`src/rtl/ex_muldiv_stage.sv`:
```
// ex_muldiv_stage -- execute stage with single-cycle ALU ops and iterative MUL/DIVU/REMU.
//   i_clock, i_reset        : clock, asynchronous active-high reset
//   i_in_valid / o_in_ready : instruction handshake from decode
//   i_op                    : 0 ADD 1 SUB 2 AND 3 OR 4 XOR 5 MUL 6 DIVU 7 REMU
//   i_operand_a/b           : decode operands
//   i_fa_sel/i_fb_sel       : 0 = decode operand, k = forwarding slice k-1
//   i_fwd_data              : NUM_FWD packed forwarding values
//   i_rd_addr               : destination register, carried with the result
//   i_flush                 : kills in-flight and presented work
//   o_out_valid/i_out_ready : EX/MEM result handshake
//   o_out_result/o_out_rd_addr : registered result and destination
//   o_busy                  : iterative unit not idle
module ex_muldiv_stage #(
    parameter  int unsigned XLEN    = 32,
    parameter  int unsigned NUM_FWD = 2,
    localparam int unsigned FSEL_W  = $clog2(NUM_FWD + 1),
    localparam int unsigned CNT_W   = $clog2(XLEN + 1)
) (
    input  logic                    i_clock,
    input  logic                    i_reset,
    input  logic                    i_in_valid,
    output logic                    o_in_ready,
    input  logic [2:0]              i_op,
    input  logic [XLEN-1:0]         i_operand_a,
    input  logic [XLEN-1:0]         i_operand_b,
    input  logic [FSEL_W-1:0]       i_fa_sel,
    input  logic [FSEL_W-1:0]       i_fb_sel,
    input  logic [NUM_FWD*XLEN-1:0] i_fwd_data,
    input  logic [4:0]              i_rd_addr,
    input  logic                    i_flush,
    output logic                    o_out_valid,
    input  logic                    i_out_ready,
    output logic [XLEN-1:0]         o_out_result,
    output logic [4:0]              o_out_rd_addr,
    output logic                    o_busy
);

    localparam logic [2:0] OP_ADD  = 3'd0;
    localparam logic [2:0] OP_SUB  = 3'd1;
    localparam logic [2:0] OP_AND  = 3'd2;
    localparam logic [2:0] OP_OR   = 3'd3;
    localparam logic [2:0] OP_XOR  = 3'd4;
    localparam logic [2:0] OP_MUL  = 3'd5;
    localparam logic [2:0] OP_DIVU = 3'd6;

    localparam logic [CNT_W-1:0] LAST_STEP = CNT_W'(XLEN - 1);

    typedef enum logic [1:0] {
        S_IDLE,
        S_BUSY,
        S_DONE
    } state_t;

    state_t              r_state;
    state_t              w_state_nxt;
    logic [CNT_W-1:0]    r_cnt;
    logic [2:0]          r_op;
    logic [4:0]          r_rd;
    // MUL: r_a multiplicand (shifts left), r_b multiplier (shifts right), r_acc product.
    // DIV: r_a dividend shifting out / quotient shifting in, r_b divisor, r_acc remainder.
    logic [XLEN-1:0]     r_a;
    logic [XLEN-1:0]     r_b;
    logic [XLEN-1:0]     r_acc;
    logic                r_out_valid;
    logic [XLEN-1:0]     r_out_result;
    logic [4:0]          r_out_rd_addr;

    logic                w_in_ready;
    logic                w_accept;
    logic                w_is_iter;
    logic                w_done_load;
    logic [XLEN-1:0]     w_opa;
    logic [XLEN-1:0]     w_opb;
    logic [XLEN-1:0]     w_alu;
    logic [XLEN-1:0]     w_iter_result;
    logic [XLEN:0]       w_rem_sh;
    logic [XLEN:0]       w_diff;

    // Forwarding mux; out-of-range selects fall back to the decode operand.
    function automatic logic [XLEN-1:0] fwd_mux(
        input logic [FSEL_W-1:0]       sel,
        input logic [XLEN-1:0]         dec,
        input logic [NUM_FWD*XLEN-1:0] fwd
    );
        logic [XLEN-1:0] v;
        v = dec;
        for (int unsigned k = 1; k <= NUM_FWD; k++) begin
            if (sel == FSEL_W'(k)) begin
                v = fwd[(k-1)*XLEN +: XLEN];
            end
        end
        return v;
    endfunction

    // Handshake and operand selection.
    always_comb begin
        w_in_ready  = (r_state == S_IDLE) && (!r_out_valid || i_out_ready) && !i_reset;
        w_accept    = i_in_valid && w_in_ready && !i_flush;
        w_is_iter   = (i_op >= OP_MUL);
        w_done_load = (r_state == S_DONE) && (!r_out_valid || i_out_ready) && !i_flush;
        w_opa       = fwd_mux(i_fa_sel, i_operand_a, i_fwd_data);
        w_opb       = fwd_mux(i_fb_sel, i_operand_b, i_fwd_data);
    end

    // Single-cycle ALU.
    always_comb begin
        w_alu = '0;
        case (i_op)
            OP_ADD:  w_alu = w_opa + w_opb;
            OP_SUB:  w_alu = w_opa - w_opb;
            OP_AND:  w_alu = w_opa & w_opb;
            OP_OR:   w_alu = w_opa | w_opb;
            OP_XOR:  w_alu = w_opa ^ w_opb;
            default: w_alu = '0;
        endcase
    end

    // Restoring-division trial subtract; a clear borrow bit means the subtract fits.
    always_comb begin
        w_rem_sh = {r_acc, r_a[XLEN-1]};
        w_diff   = w_rem_sh - {1'b0, r_b};
        if (r_op == OP_MUL) begin
            w_iter_result = r_acc;
        end else if (r_op == OP_DIVU) begin
            w_iter_result = r_a;
        end else begin
            w_iter_result = r_acc;
        end
    end

    // State register.
    always_ff @(posedge i_clock or posedge i_reset) begin
        if (i_reset) begin
            r_state <= S_IDLE;
        end else begin
            r_state <= w_state_nxt;
        end
    end

    // Next-state logic; flush overrides every transition.
    always_comb begin
        w_state_nxt = r_state;
        case (r_state)
            S_IDLE: if (w_accept && w_is_iter) w_state_nxt = S_BUSY;
            S_BUSY: if (r_cnt == LAST_STEP) w_state_nxt = S_DONE;
            S_DONE: if (w_done_load) w_state_nxt = S_IDLE;
            default: w_state_nxt = S_IDLE;
        endcase
        if (i_flush) begin
            w_state_nxt = S_IDLE;
        end
    end

    // Iterative datapath: latch at accept, one step per BUSY edge.
    always_ff @(posedge i_clock or posedge i_reset) begin
        if (i_reset) begin
            r_cnt <= '0;
            r_op  <= OP_ADD;
            r_rd  <= '0;
            r_a   <= '0;
            r_b   <= '0;
            r_acc <= '0;
        end else if (w_accept && w_is_iter) begin
            r_cnt <= '0;
            r_op  <= i_op;
            r_rd  <= i_rd_addr;
            r_a   <= w_opa;
            r_b   <= w_opb;
            r_acc <= '0;
        end else if (r_state == S_BUSY) begin
            r_cnt <= r_cnt + CNT_W'(1);
            if (r_op == OP_MUL) begin
                if (r_b[0]) begin
                    r_acc <= r_acc + r_a;
                end
                r_a <= r_a << 1;
                r_b <= r_b >> 1;
            end else begin
                r_a <= {r_a[XLEN-2:0], ~w_diff[XLEN]};
                r_acc <= w_diff[XLEN] ? w_rem_sh[XLEN-1:0] : w_diff[XLEN-1:0];
            end
        end
    end

    // EX/MEM output register; retire and reload can share an edge.
    always_ff @(posedge i_clock or posedge i_reset) begin
        if (i_reset) begin
            r_out_valid   <= 1'b0;
            r_out_result  <= '0;
            r_out_rd_addr <= '0;
        end else if (i_flush) begin
            r_out_valid <= 1'b0;
        end else if (w_accept && !w_is_iter) begin
            r_out_valid   <= 1'b1;
            r_out_result  <= w_alu;
            r_out_rd_addr <= i_rd_addr;
        end else if (w_done_load) begin
            r_out_valid   <= 1'b1;
            r_out_result  <= w_iter_result;
            r_out_rd_addr <= r_rd;
        end else if (i_out_ready) begin
            r_out_valid <= 1'b0;
        end
    end

    assign o_in_ready    = w_in_ready;
    assign o_out_valid   = r_out_valid;
    assign o_out_result  = r_out_result;
    assign o_out_rd_addr = r_out_rd_addr;
    assign o_busy        = (r_state != S_IDLE);

endmodule

```
`config.mk`:
```
export PLATFORM = ihp-sg13g2
export DESIGN_NAME = ex_muldiv_stage
export DESIGN_NICKNAME = d
export VERILOG_FILES = /design/src/rtl/ex_muldiv_stage.sv
export SDC_FILE = /design/constraint.sdc
export NUM_CORES = 1
export LEC_CHECK = 0
export ABC_AREA = 1
export BUFFER_PORTS_ARGS = -buffer_cell sg13g2_buf_2
export CAP_MARGIN = 10
export CORE_ASPECT_RATIO = 2
export CORE_UTILIZATION = 66
export CTS_CLUSTER_SIZE = 6
export DETAILED_ROUTE_END_ITERATION = 16
export GPL_TIMING_DRIVEN = 0
export HOLD_SLACK_MARGIN = 0.15
export PLACE_DENSITY = 0.89
export SLEW_MARGIN = 15
export SYNTH_ARGS = -nofsm -noshare
export SYNTH_HDL_FRONTEND = slang
export SYNTH_SLANG_ARGS = --single-unit
```
`constraint.sdc`:
```
create_clock -name i_clock -period 10.6 [get_ports i_clock]
set_input_delay 1.59 -clock i_clock [delete_from_list [all_inputs] [get_ports i_clock]]
set_output_delay 1.59 -clock i_clock [all_outputs]
set_load 0.01 [all_outputs]
```
==> results of run 1 <==
-- path summary, 6_finish.rpt --
path / start / endpoint / slack [ps]
setup / recovery: i_fb_sel[1] / o_out_result[31] / 4850
hold / removal: o_out_result[31] / o_out_result[31] / 300
setup reg to reg: r_a[31] / r_acc[9] / 5800
hold reg to reg: o_out_result[31] / o_out_result[31] / 300
max in group asynchronous: i_reset / r_op[0] / 7750
min in group asynchronous: i_reset / r_b[19] / 1810
-- stage by stage --
step           hold slack, ps  instance area [µm²]  power (µW)  setup WS, ps  utilization, %
2_1_floorplan             268                27000        2060          5630               -
3_3_place_gp              281                28600        2360          4910            70.8
3_5_place_dp              281                29600        2450          4670            73.2
4_1_cts                   295                31900        3400          4940            78.8
5_1_grt                   307                31900        3610          4530            78.8
6_report                  299                31900        3440          4850            78.8
-- sequential cells by signal (all words and copies together), names as in the netlist --
register	flops
o_out_valid	1
r_acc	32
r_op	3
o_out_rd_addr	5
r_state	2
r_b	32
r_a	32
r_cnt	6
o_out_result	32
r_rd	5
-- power by group through the flow --
stage / clock, µW / combinational (µW) / sequential, µW
final: 924 / 1370 / 1140
after CTS: 921 / 1340 / 1130
after global routing: 951 / 1510 / 1150
after floorplan: 0 / 928 / 1130
after global placement: 0 / 1230 / 1140
after detailed placement: 0 / 1310 / 1140
-- synthesized netlist by cell type (all sizes together) --
cell    count  area share (%)
mux2        6            0.40
nor4        3            0.12
a21o        4            0.19
a22oi      75             3.0
inv       317             6.5
o21ai     262             8.8
a21oi     228             7.8
or2         2           0.067
a221oi      1           0.054
nor2      182             5.0
nor3       21            0.71
nand3b     30             1.4
buf       228             7.1
xor2       12            0.65
nand2     602              16
nor2b      22            0.77
and2       15            0.50
nand4      27             1.1
dfrbpq    150              27
nand2b     83             3.0
and3        2           0.094
xnor2      55             3.0
nand3     184             6.2
-- cell families (layout without fill, tap and decap cells) --
| logic type | count (synthesis) | in the layout | synth area share [%] |
|---|---|---|---|
| flip-flops | 150 | 150 | 27.2 |
| AO/OA/AOI/OAI | 570 | 570 | 19.8 |
| multiplexers | 6 | 6 | 0.404 |
| XOR/XNOR | 67 | 67 | 3.61 |
| AND/OR/NAND/NOR | 1173 | 1173 | 35.3 |
| buffers and inverters | 545 | 919 | 13.6 |
-- area by class of cell --
| class | count | area [µm²] | share of cell area, % |
|---|---|---|---|
| Buffer | 228 | 1910 | 6.00 |
| Clock inverter | 10 | 54.4 | 0.171 |
| Sequential cell | 150 | 7350 | 23.1 |
| Clock buffer | 49 | 2220 | 6.98 |
| Inverter | 317 | 1760 | 5.53 |
| Timing Repair Buffer | 315 | 2610 | 8.21 |
| Multi-Input combinational cell | 1816 | 16000 | 50.1 |
-- worst min-delay path, cell delays in order (launching register included) --
cell	delay, ps
dfrbpq_1	170
nand2_1	50
nand2_2	40
-- per-layer routing --
layer   vias to the layer above  routed length [µm]  GRT usage, %
Metal4                       50               18000          7.77
Metal5                        -                 247             0
Metal3                     1928               26600          22.1
Metal1                     8930                   -             -
Metal2                     8376               34700          47.7
==> reports/results.tsv, run 1 <==
stage	metric	value	unit
run_status	outcome	complete, but fails checks	
run_status	failing checks	max-fanout violations	
floorplanning	tap cells	0	
floorplanning	Die Wd	178	µm
logic_synthesis	Post-Synthesis Cell Area	27000	µm²
hold_path	Min-Delay Path Class	register to register	
sta	crit path time final	5750	ps
power_and_ir_drop	Flop pwr share	33.1	%
setup_path	CP most frequent cell	nand2b_2	
power_and_ir_drop	switching power	1200	µW
placement	dpl cells	2824	
floorplanning	Core Region	40400	µm²
floorplanning	Core Rows	75	
setup_path	Crit path depth	40	
clocking	later-pin clock latency in the skew report	290	ps
floorplanning	I/O pin count	185	
setup_path	crit path launch type	input port	
global_routing	largest net degree at the start of global routing	17	
setup_path	Critical Path RT	10770	ps
finish	fin cells	2885	
setup_path	worst reg-to-reg path cell count	48	
finish	most frequent cells in the layout	589 x nand2_1, 319 x buf_1, 317 x inv_1	
floorplanning	Initial Util	66.7	%
sta	Max-slew headroom	87.2	%
power_and_ir_drop	Sw Share	35.1	%
sta	Setup Total Neg Slack	0	ps
clocking	Root Driver	buf_16	
global_routing	GRT Residual Overflow	0	
detailed_routing	DRC viols	0	
detailed_routing	Routed WL	79.6	mm
floorplanning	Die Span Y	321	µm
finish	leading cell type in the layout, fill and taps excluded	nand2_1	
clocking	clk buf depth	3	
clocking	# H-tree levels	5	
hold_path	WHS Path Cells	2	
setup_path	Buf+Inv Stages, Crit Path	7	
power_and_ir_drop	Power Density	108	nW/µm²
sta	period utilization	54.2	%
finish	Diodes inserted	0	
power_and_ir_drop	Logic pwr share	40.0	%
detailed_routing	Vias/cell	6.68	
detailed_routing	TritonRoute pass-1 iters	5	
global_routing	initial antenna violation count	0	
detailed_routing	Post-DRT Antenna Nets	0	
global_routing	Global Route Usage Sum	18.6	%
logic_synthesis	Netlist cell types	34	
detailed_routing	vias	19300	
sta	RSZ-0062 raised after global routing	false	
setup_path	family with the most delay on the worst path	simple AND/OR/NAND/NOR gates	
clocking	CTS resizes	0	
setup_path	Slowest cell on crit path	nand4_1	
power_and_ir_drop	Power Internal	2230	µW
sta	max-fanout violation count	1	
setup_path	Worst Path Max Fanout	8	
sta	Slew Limit Fails	0	
setup_path	Critical Path AT	5920	ps
sta	Worst-Margin Slew	322	ps
global_routing	number of global-route vias before repair	17200	
finish	share of cells above drive strength 1	11.1	%
clocking	Sink Count	150	
power_and_ir_drop	worst vdd ir	3.15	mV
logic_synthesis	Ys Warns	1	
detailed_routing	routed len/inst	27.6	µm
clocking	TritonCTS clock tree	done	
placement	Placer Congestion	0.589	
power_and_ir_drop	static leakage	0.764	µW
logic_synthesis	post-synthesis register bit count	150	
sta	Final setup violation count	0	
sta	Final Hold Fails	0	
finish	Final #Nets	3022	
clocking	CTS clk-pin slew, worst paths	20	ps
clocking	cts hold-fix bufs	0	
logic_synthesis	part of the Yosys area used for sequential elements	27.2	%
logic_synthesis	syn avg cell area	10.7	µm²
floorplanning	die area	57100	µm²
placement	dpl hpwl	65.1	mm
global_routing	global-route wire length before repair	119	mm
setup_path	Critical Path Sink Type	register	
logic_synthesis	Synthesized Nets	2656	
detailed_routing	DRT iter0 DRCs	2112	
placement	number of buffers added on ports	181	
setup_path	critical path class	input port to register	
power_and_ir_drop	Clock Power Share	26.9	%
finish	Layout fillers	1804	
setup_path	CP peak stage delay	200	ps
sta	Worst Skew	9.90	ps
job	# Max-Cap Violations	0	
logic_synthesis	Syn Inst Count	2511	
clocking	Post CTS Setup Buffer Count	0	
sta	Fmax	174	MHz
finish	area delta synth->final	18.1	%
clocking	number of clock buffers inserted by TritonCTS	49	
No activity file was read; power rests on OpenSTA's default activity.
==> run 2, diff against run 1 <==
CORE_UTILIZATION = 56   (was 66)
PLACE_DENSITY = 0.8   (was 0.89)
clock period = 5.2 ns   (was 10.6 ns; I/O delays follow)
==> reports/results.tsv, run 2 (same netlist as run 1, synthesis figures left out) <==
stage	metric	value	unit
run_status	failing checks	max-fanout violations	
clocking	later-pin clock latency in the skew report	300	ps
placement	Placer Congestion	0.581	
floorplanning	Die Wd	190	µm
finish	Final #Nets	3020	
floorplanning	Core Rows	81	
power_and_ir_drop	Clock Power Share	27.1	%
sta	Setup Total Neg Slack	0	ps
detailed_routing	Vias/cell	6.41	
power_and_ir_drop	Sw Share	34.7	%
floorplanning	Core Region	47300	µm²
global_routing	GRT Residual Overflow	0	
hold_path	Min-Delay Path Class	register to register	
setup_path	Slowest cell on crit path	o21ai_1	
setup_path	critical path class	input port to register	
clocking	CTS clk-pin slew, worst paths	20	ps
finish	Layout fillers	2545	
sta	Fmax	202	MHz
setup_path	Critical Path Sink Type	register	
floorplanning	die area	65700	µm²
sta	Max-slew headroom	86.1	%
clocking	Sink Count	150	
clocking	Post CTS Setup Buffer Count	0	
clocking	number of clock buffers inserted by TritonCTS	49	
placement	dpl hpwl	66.0	mm
global_routing	initial antenna violation count	0	
finish	share of cells above drive strength 1	11.1	%
clocking	# H-tree levels	5	
clocking	clk buf depth	3	
detailed_routing	TritonRoute pass-1 iters	5	
power_and_ir_drop	Power Internal	4550	µW
finish	Layout Utilization	67.3	%
setup_path	Worst Path Max Fanout	8	
global_routing	Global Route Usage Sum	15.8	%
finish	leading cell type in the layout, fill and taps excluded	nand2_1	
setup_path	Critical Path RT	5380	ps
detailed_routing	Routed WL	78.5	mm
sta	crit path time final	4950	ps
sta	Final setup violation count	0	
detailed_routing	routed length on Metal2	36.4	mm
detailed_routing	Post-DRT Antenna Nets	0	
setup_path	crit path launch type	input port	
power_and_ir_drop	Flop pwr share	33.2	%
sta	Worst-Margin Slew	349	ps
global_routing	global-route wire length before repair	117	mm
clocking	Root Driver	buf_16	
setup_path	Critical Path AT	5130	ps
power_and_ir_drop	worst vdd ir	7.07	mV
sta	max-fanout violation count	1	
power_and_ir_drop	Power Density	219	nW/µm²
power_and_ir_drop	Logic pwr share	39.7	%
detailed_routing	vias	18500	
detailed_routing	routed len/inst	27.2	µm
sta	Worst Skew	11.8	ps
global_routing	number of global-route vias before repair	16800	
detailed_routing	Metal4 wire len	14.5	mm
clocking	cts hold-fix bufs	0	
global_routing	largest net degree at the start of global routing	17	
floorplanning	Die Span Y	345	µm
finish	Diodes inserted	0	
sta	Slew Limit Fails	0	
sta	RSZ-0062 raised after global routing	false	
placement	number of buffers added on ports	181	
run_status	outcome	complete, but fails checks	
sta	Final Hold Fails	0	
detailed_routing	Metal3 routed WL	27.6	mm
clocking	TritonCTS clock tree	done	
finish	area delta synth->final	18.1	%
detailed_routing	DRT iter0 DRCs	1625	
floorplanning	Initial Util	57.0	%
floorplanning	I/O pin count	185	
job	# Max-Cap Violations	0	
power_and_ir_drop	switching power	2420	µW
floorplanning	tap cells	0	
sta	period utilization	95.3	%
power_and_ir_drop	static leakage	1.16	µW
finish	most frequent cells in the layout	589 x nand2_1, 317 x inv_1, 316 x buf_1	
detailed_routing	DRC viols	0	
setup_path	CP peak stage delay	210	ps
setup_path	CP most frequent cell	nand2b_2	
-- run 2: cell count changes in the layout (fill, tap and decap cells not counted) --
cell,change
buf_2,+1
buf_1,-3
-- run 2: power groups by stage --
stage	Sequential, µW	Clock [µW]	Combinational (µW)
after floorplan	2310	0	1890
after global placement	2320	0	2520
after detailed placement	2310	0	2680
after CTS	2310	1880	2710
after global routing	2340	1950	3050
final	2310	1890	2770
-- run 2: critical path, delay by kind of cell --
kind	cells	cell delay (ps)
XOR/XNOR	1	150
buffers and inverters	6	590
AO/OA/AOI/OAI	2	280
AND/OR/NAND/NOR	30	3330
-- run 2: metrics by stage --
step | cell area, µm² | total power (µW) | setup WS (ps) | cells | hold slack [ps]
after floorplan | 27000 | 4200 | 1040 | 2511 | 268
final | 31900 | 6960 | 246 | 2883 | 298
after global routing | 31900 | 7340 | 4.93 | 2883 | 312
after global placement | 28600 | 4840 | 276 | 2692 | 278
after detailed placement | 29500 | 4990 | 43.0 | 2819 | 284
after CTS | 31800 | 6900 | 354 | 2878 | 295
-- run 2: cell type report --
type                       instances  area [µm²]  area share, %
buffer                           228        1910           6.00
inverter                         317        1760           5.53
clock inverter                    10        54.4          0.171
timing repair buffer             313        2600           8.17
clock buffer                      49        2220           6.98
sequential                       150        7350           23.1
multi-input combinational       1816       16000           50.1
-- run 2: worst paths after layout --
path | from | to | slack, ps | depth (start not counted)
max | i_fb_sel[1] | o_out_result[31] | 250 | 39
min | o_out_rd_addr[1] | o_out_rd_addr[1] | 300 | 2
max reg2reg | r_a[31] | r_acc[25] | 510 | 48
min reg2reg | o_out_rd_addr[1] | o_out_rd_addr[1] | 300 | 2
max in group asynchronous | i_reset | o_out_result[29] | 3510 | 6
min in group asynchronous | i_reset | r_b[20] | 1020 | 4
-- run 2: per-layer routing --
layer | vias to the layer above | GRT usage [%] | part of all wire [%]
Metal5 | - | 0 | 0.013
Metal4 | 12 | 5.66 | 18
Metal3 | 1350 | 19.5 | 35
Metal2 | 8182 | 41.1 | 46
Metal1 | 8924 | - | -
-- run 2: what timing repair did --
item,CTS,global route
hold endpoints to repair,0,0
setup endpoints to repair,0,7
gates resized for setup,0,1
==> run 3, diff against run 2 <==
PLACE_DENSITY = 0.92   (was 0.8)
==> reports/results.tsv, run 3 (same netlist as run 1, synthesis figures left out) <==
stage	metric	value	unit
run_status	outcome	complete, but fails checks	
run_status	failing checks	max-fanout violations	
global_routing	GRT Residual Overflow	0	
placement	Placer Congestion	0.575	
hold_path	Worst Hold Endpoint	r_op[0]	
sta	max-fanout violation count	1	
setup_path	worst reg-to-reg path cell count	47	
detailed_routing	Post-DRT Antenna Nets	0	
global_routing	number of global-route vias before repair	17500	
floorplanning	I/O pin count	185	
hold_path	WHS Path Cells	2	
setup_path	crit path launch type	input port	
detailed_routing	Metal4 wire len	22.0	mm
global_routing	Global Route Usage Sum	16.7	%
sta	crit path time final	4940	ps
setup_path	Reg-to-Reg End	r_acc[3]	
setup_path	RR Startpoint	r_a[31]	
clocking	TritonCTS clock tree	done	
finish	Final #Nets	3023	
global_routing	global-route wire length before repair	124	mm
setup_path	Reg2Reg Setup Slack	370	ps
sta	Fmax	202	MHz
sta	Worst-Margin Slew	322	ps
clocking	cts hold-fix bufs	0	
sta	Max-slew headroom	87.1	%
power_and_ir_drop	Final Power	7100	µW
detailed_routing	DRT iter0 DRCs	2357	
finish	Diodes inserted	0	
detailed_routing	routed length on Metal2	35.4	mm
detailed_routing	Vias/cell	6.88	
finish	share of cells above drive strength 1	11.2	%
placement	dpl hpwl	66.3	mm
job	# Max-Cap Violations	0	
setup_path	critical path class	input port to register	
finish	Layout fillers	2270	
global_routing	grt Metal3 use	18.8	%
finish	most frequent cells in the layout	589 x nand2_1, 317 x inv_1, 317 x buf_1	
setup_path	Slowest cell on crit path	nand2b_2	
clocking	# H-tree levels	5	
placement	number of buffers added on ports	181	
clocking	later-pin clock latency in the skew report	300	ps
global_routing	initial antenna violation count	0	
setup_path	Critical Path RT	5380	ps
setup_path	Critical Path Start	i_fb_sel[1]	
setup_path	Critical Path AT	5120	ps
detailed_routing	vias	19900	
sta	Worst Skew	8.19	ps
hold_path	Min-Delay Path Class	register to register	
clocking	CTS clk-pin slew, worst paths	20	ps
detailed_routing	routed len/inst	29.5	µm
detailed_routing	Routed WL	85.1	mm
floorplanning	Core Rows	81	
global_routing	grt Metal4 use	8.76	%
global_routing	largest net degree at the start of global routing	17	
clocking	clk buf depth	3	
sta	Final setup violation count	0	
global_routing	grt Metal2 use	43.2	%
hold_path	Hold Crit Start	r_op[0]	
setup_path	CP most frequent cell	nand2b_2	
placement	Area after DPL	29600	µm²
floorplanning	Initial Util	57.0	%
finish	leading cell type in the layout, fill and taps excluded	nand2_1	
sta	Final Hold Fails	0	
clocking	number of clock buffers inserted by TritonCTS	49	
setup_path	Critical Path Sink Type	register	
detailed_routing	Metal3 routed WL	27.5	mm
floorplanning	Die Span Y	345	µm
floorplanning	die area	65700	µm²
finish	area delta synth->final	18.2	%
power_and_ir_drop	Power Density	223	nW/µm²
floorplanning	tap cells	0	
clocking	Sink Count	150	
global_routing	grt peak-use layer	Metal2	
detailed_routing	TritonRoute pass-1 iters	5	
power_and_ir_drop	worst vdd ir	8.42	mV
detailed_routing	DRC viols	0	
setup_path	CP peak stage delay	200	ps
floorplanning	Die Wd	190	µm
setup_path	Worst Path Max Fanout	8	
floorplanning	Core Region	47300	µm²
sta	Slew Limit Fails	0	
clocking	Root Driver	buf_16	
finish	post-route cell area	31900	µm²
sta	period utilization	95.1	%
power_and_ir_drop	static leakage	1.21	µW
run 3: cell types whose count changed in the layout (fill, tap and decap cells not counted):
cell and change:
a21oi_1 -1, a21oi_2 +1, buf_1 +1, buf_2 +2
run 3: cell type report:
cell class	instances	area (µm²)	share of cell area, %
inverter	317	1760	5.53
timing repair buffer	316	2630	8.24
clock buffer	49	2220	6.97
clock inverter	10	54.4	0.171
multi-input combinational	1816	16000	50.1
buffer	228	1910	5.99
sequential	150	7350	23.0
run 3: worst max-delay path: cells and delay by family:
family	cells	cell delay, ps
compound gates	2	320
simple gates	28	3000
xor+xnor	1	150
buf+inv	9	880
run 3: what timing repair did:
action,4_1_cts,5_1_grt
setup endpoints to repair,0,10
setup buffers,0,2
gates resized for setup,0,3
run 3: worst max path at each step:
stage | slack, ps | cells after the start | to
floorplan | 1040 | 39 | o_out_result[31]
global placement | 360 | 38 | o_out_result[30]
detailed placement | 30 | 39 | o_out_result[31]
CTS | 310 | 39 | o_out_result[31]
global route | -5 | 48 | r_acc[14]
finish | 260 | 40 | o_out_result[31]
run 3: through the flow:
| step | TNS (ps) | util [%] | cells | setup WS [ps] | hold slack (ps) |
|---|---|---|---|---|---|
| floorplan | 0 | - | 2511 | 1040 | 268 |
| global placement | 0 | 60.5 | 2692 | 356 | 278 |
| detailed placement | 0 | 62.5 | 2823 | 26.3 | 283 |
| CTS | 0 | 67.3 | 2882 | 306 | 290 |
| global route | -4.72 | 67.4 | 2886 | -4.72 | 303 |
| finish | 0 | 67.4 | 2886 | 255 | 291 |
run 3: metal layers:
| layer | share of wire, % | vias up |
|---|---|---|
| Metal5 | 0.21 | - |
| Metal4 | 26 | 68 |
| Metal3 | 32 | 2157 |
| Metal2 | 42 | 8695 |
| Metal1 | - | 8942 |
run 3: where the power goes:
| part | internal [µW] | switching [µW] |
|---|---|---|
| clock | 1370 | 522 |
| sequential | 2160 | 167 |
| combinational | 1020 | 1860 |
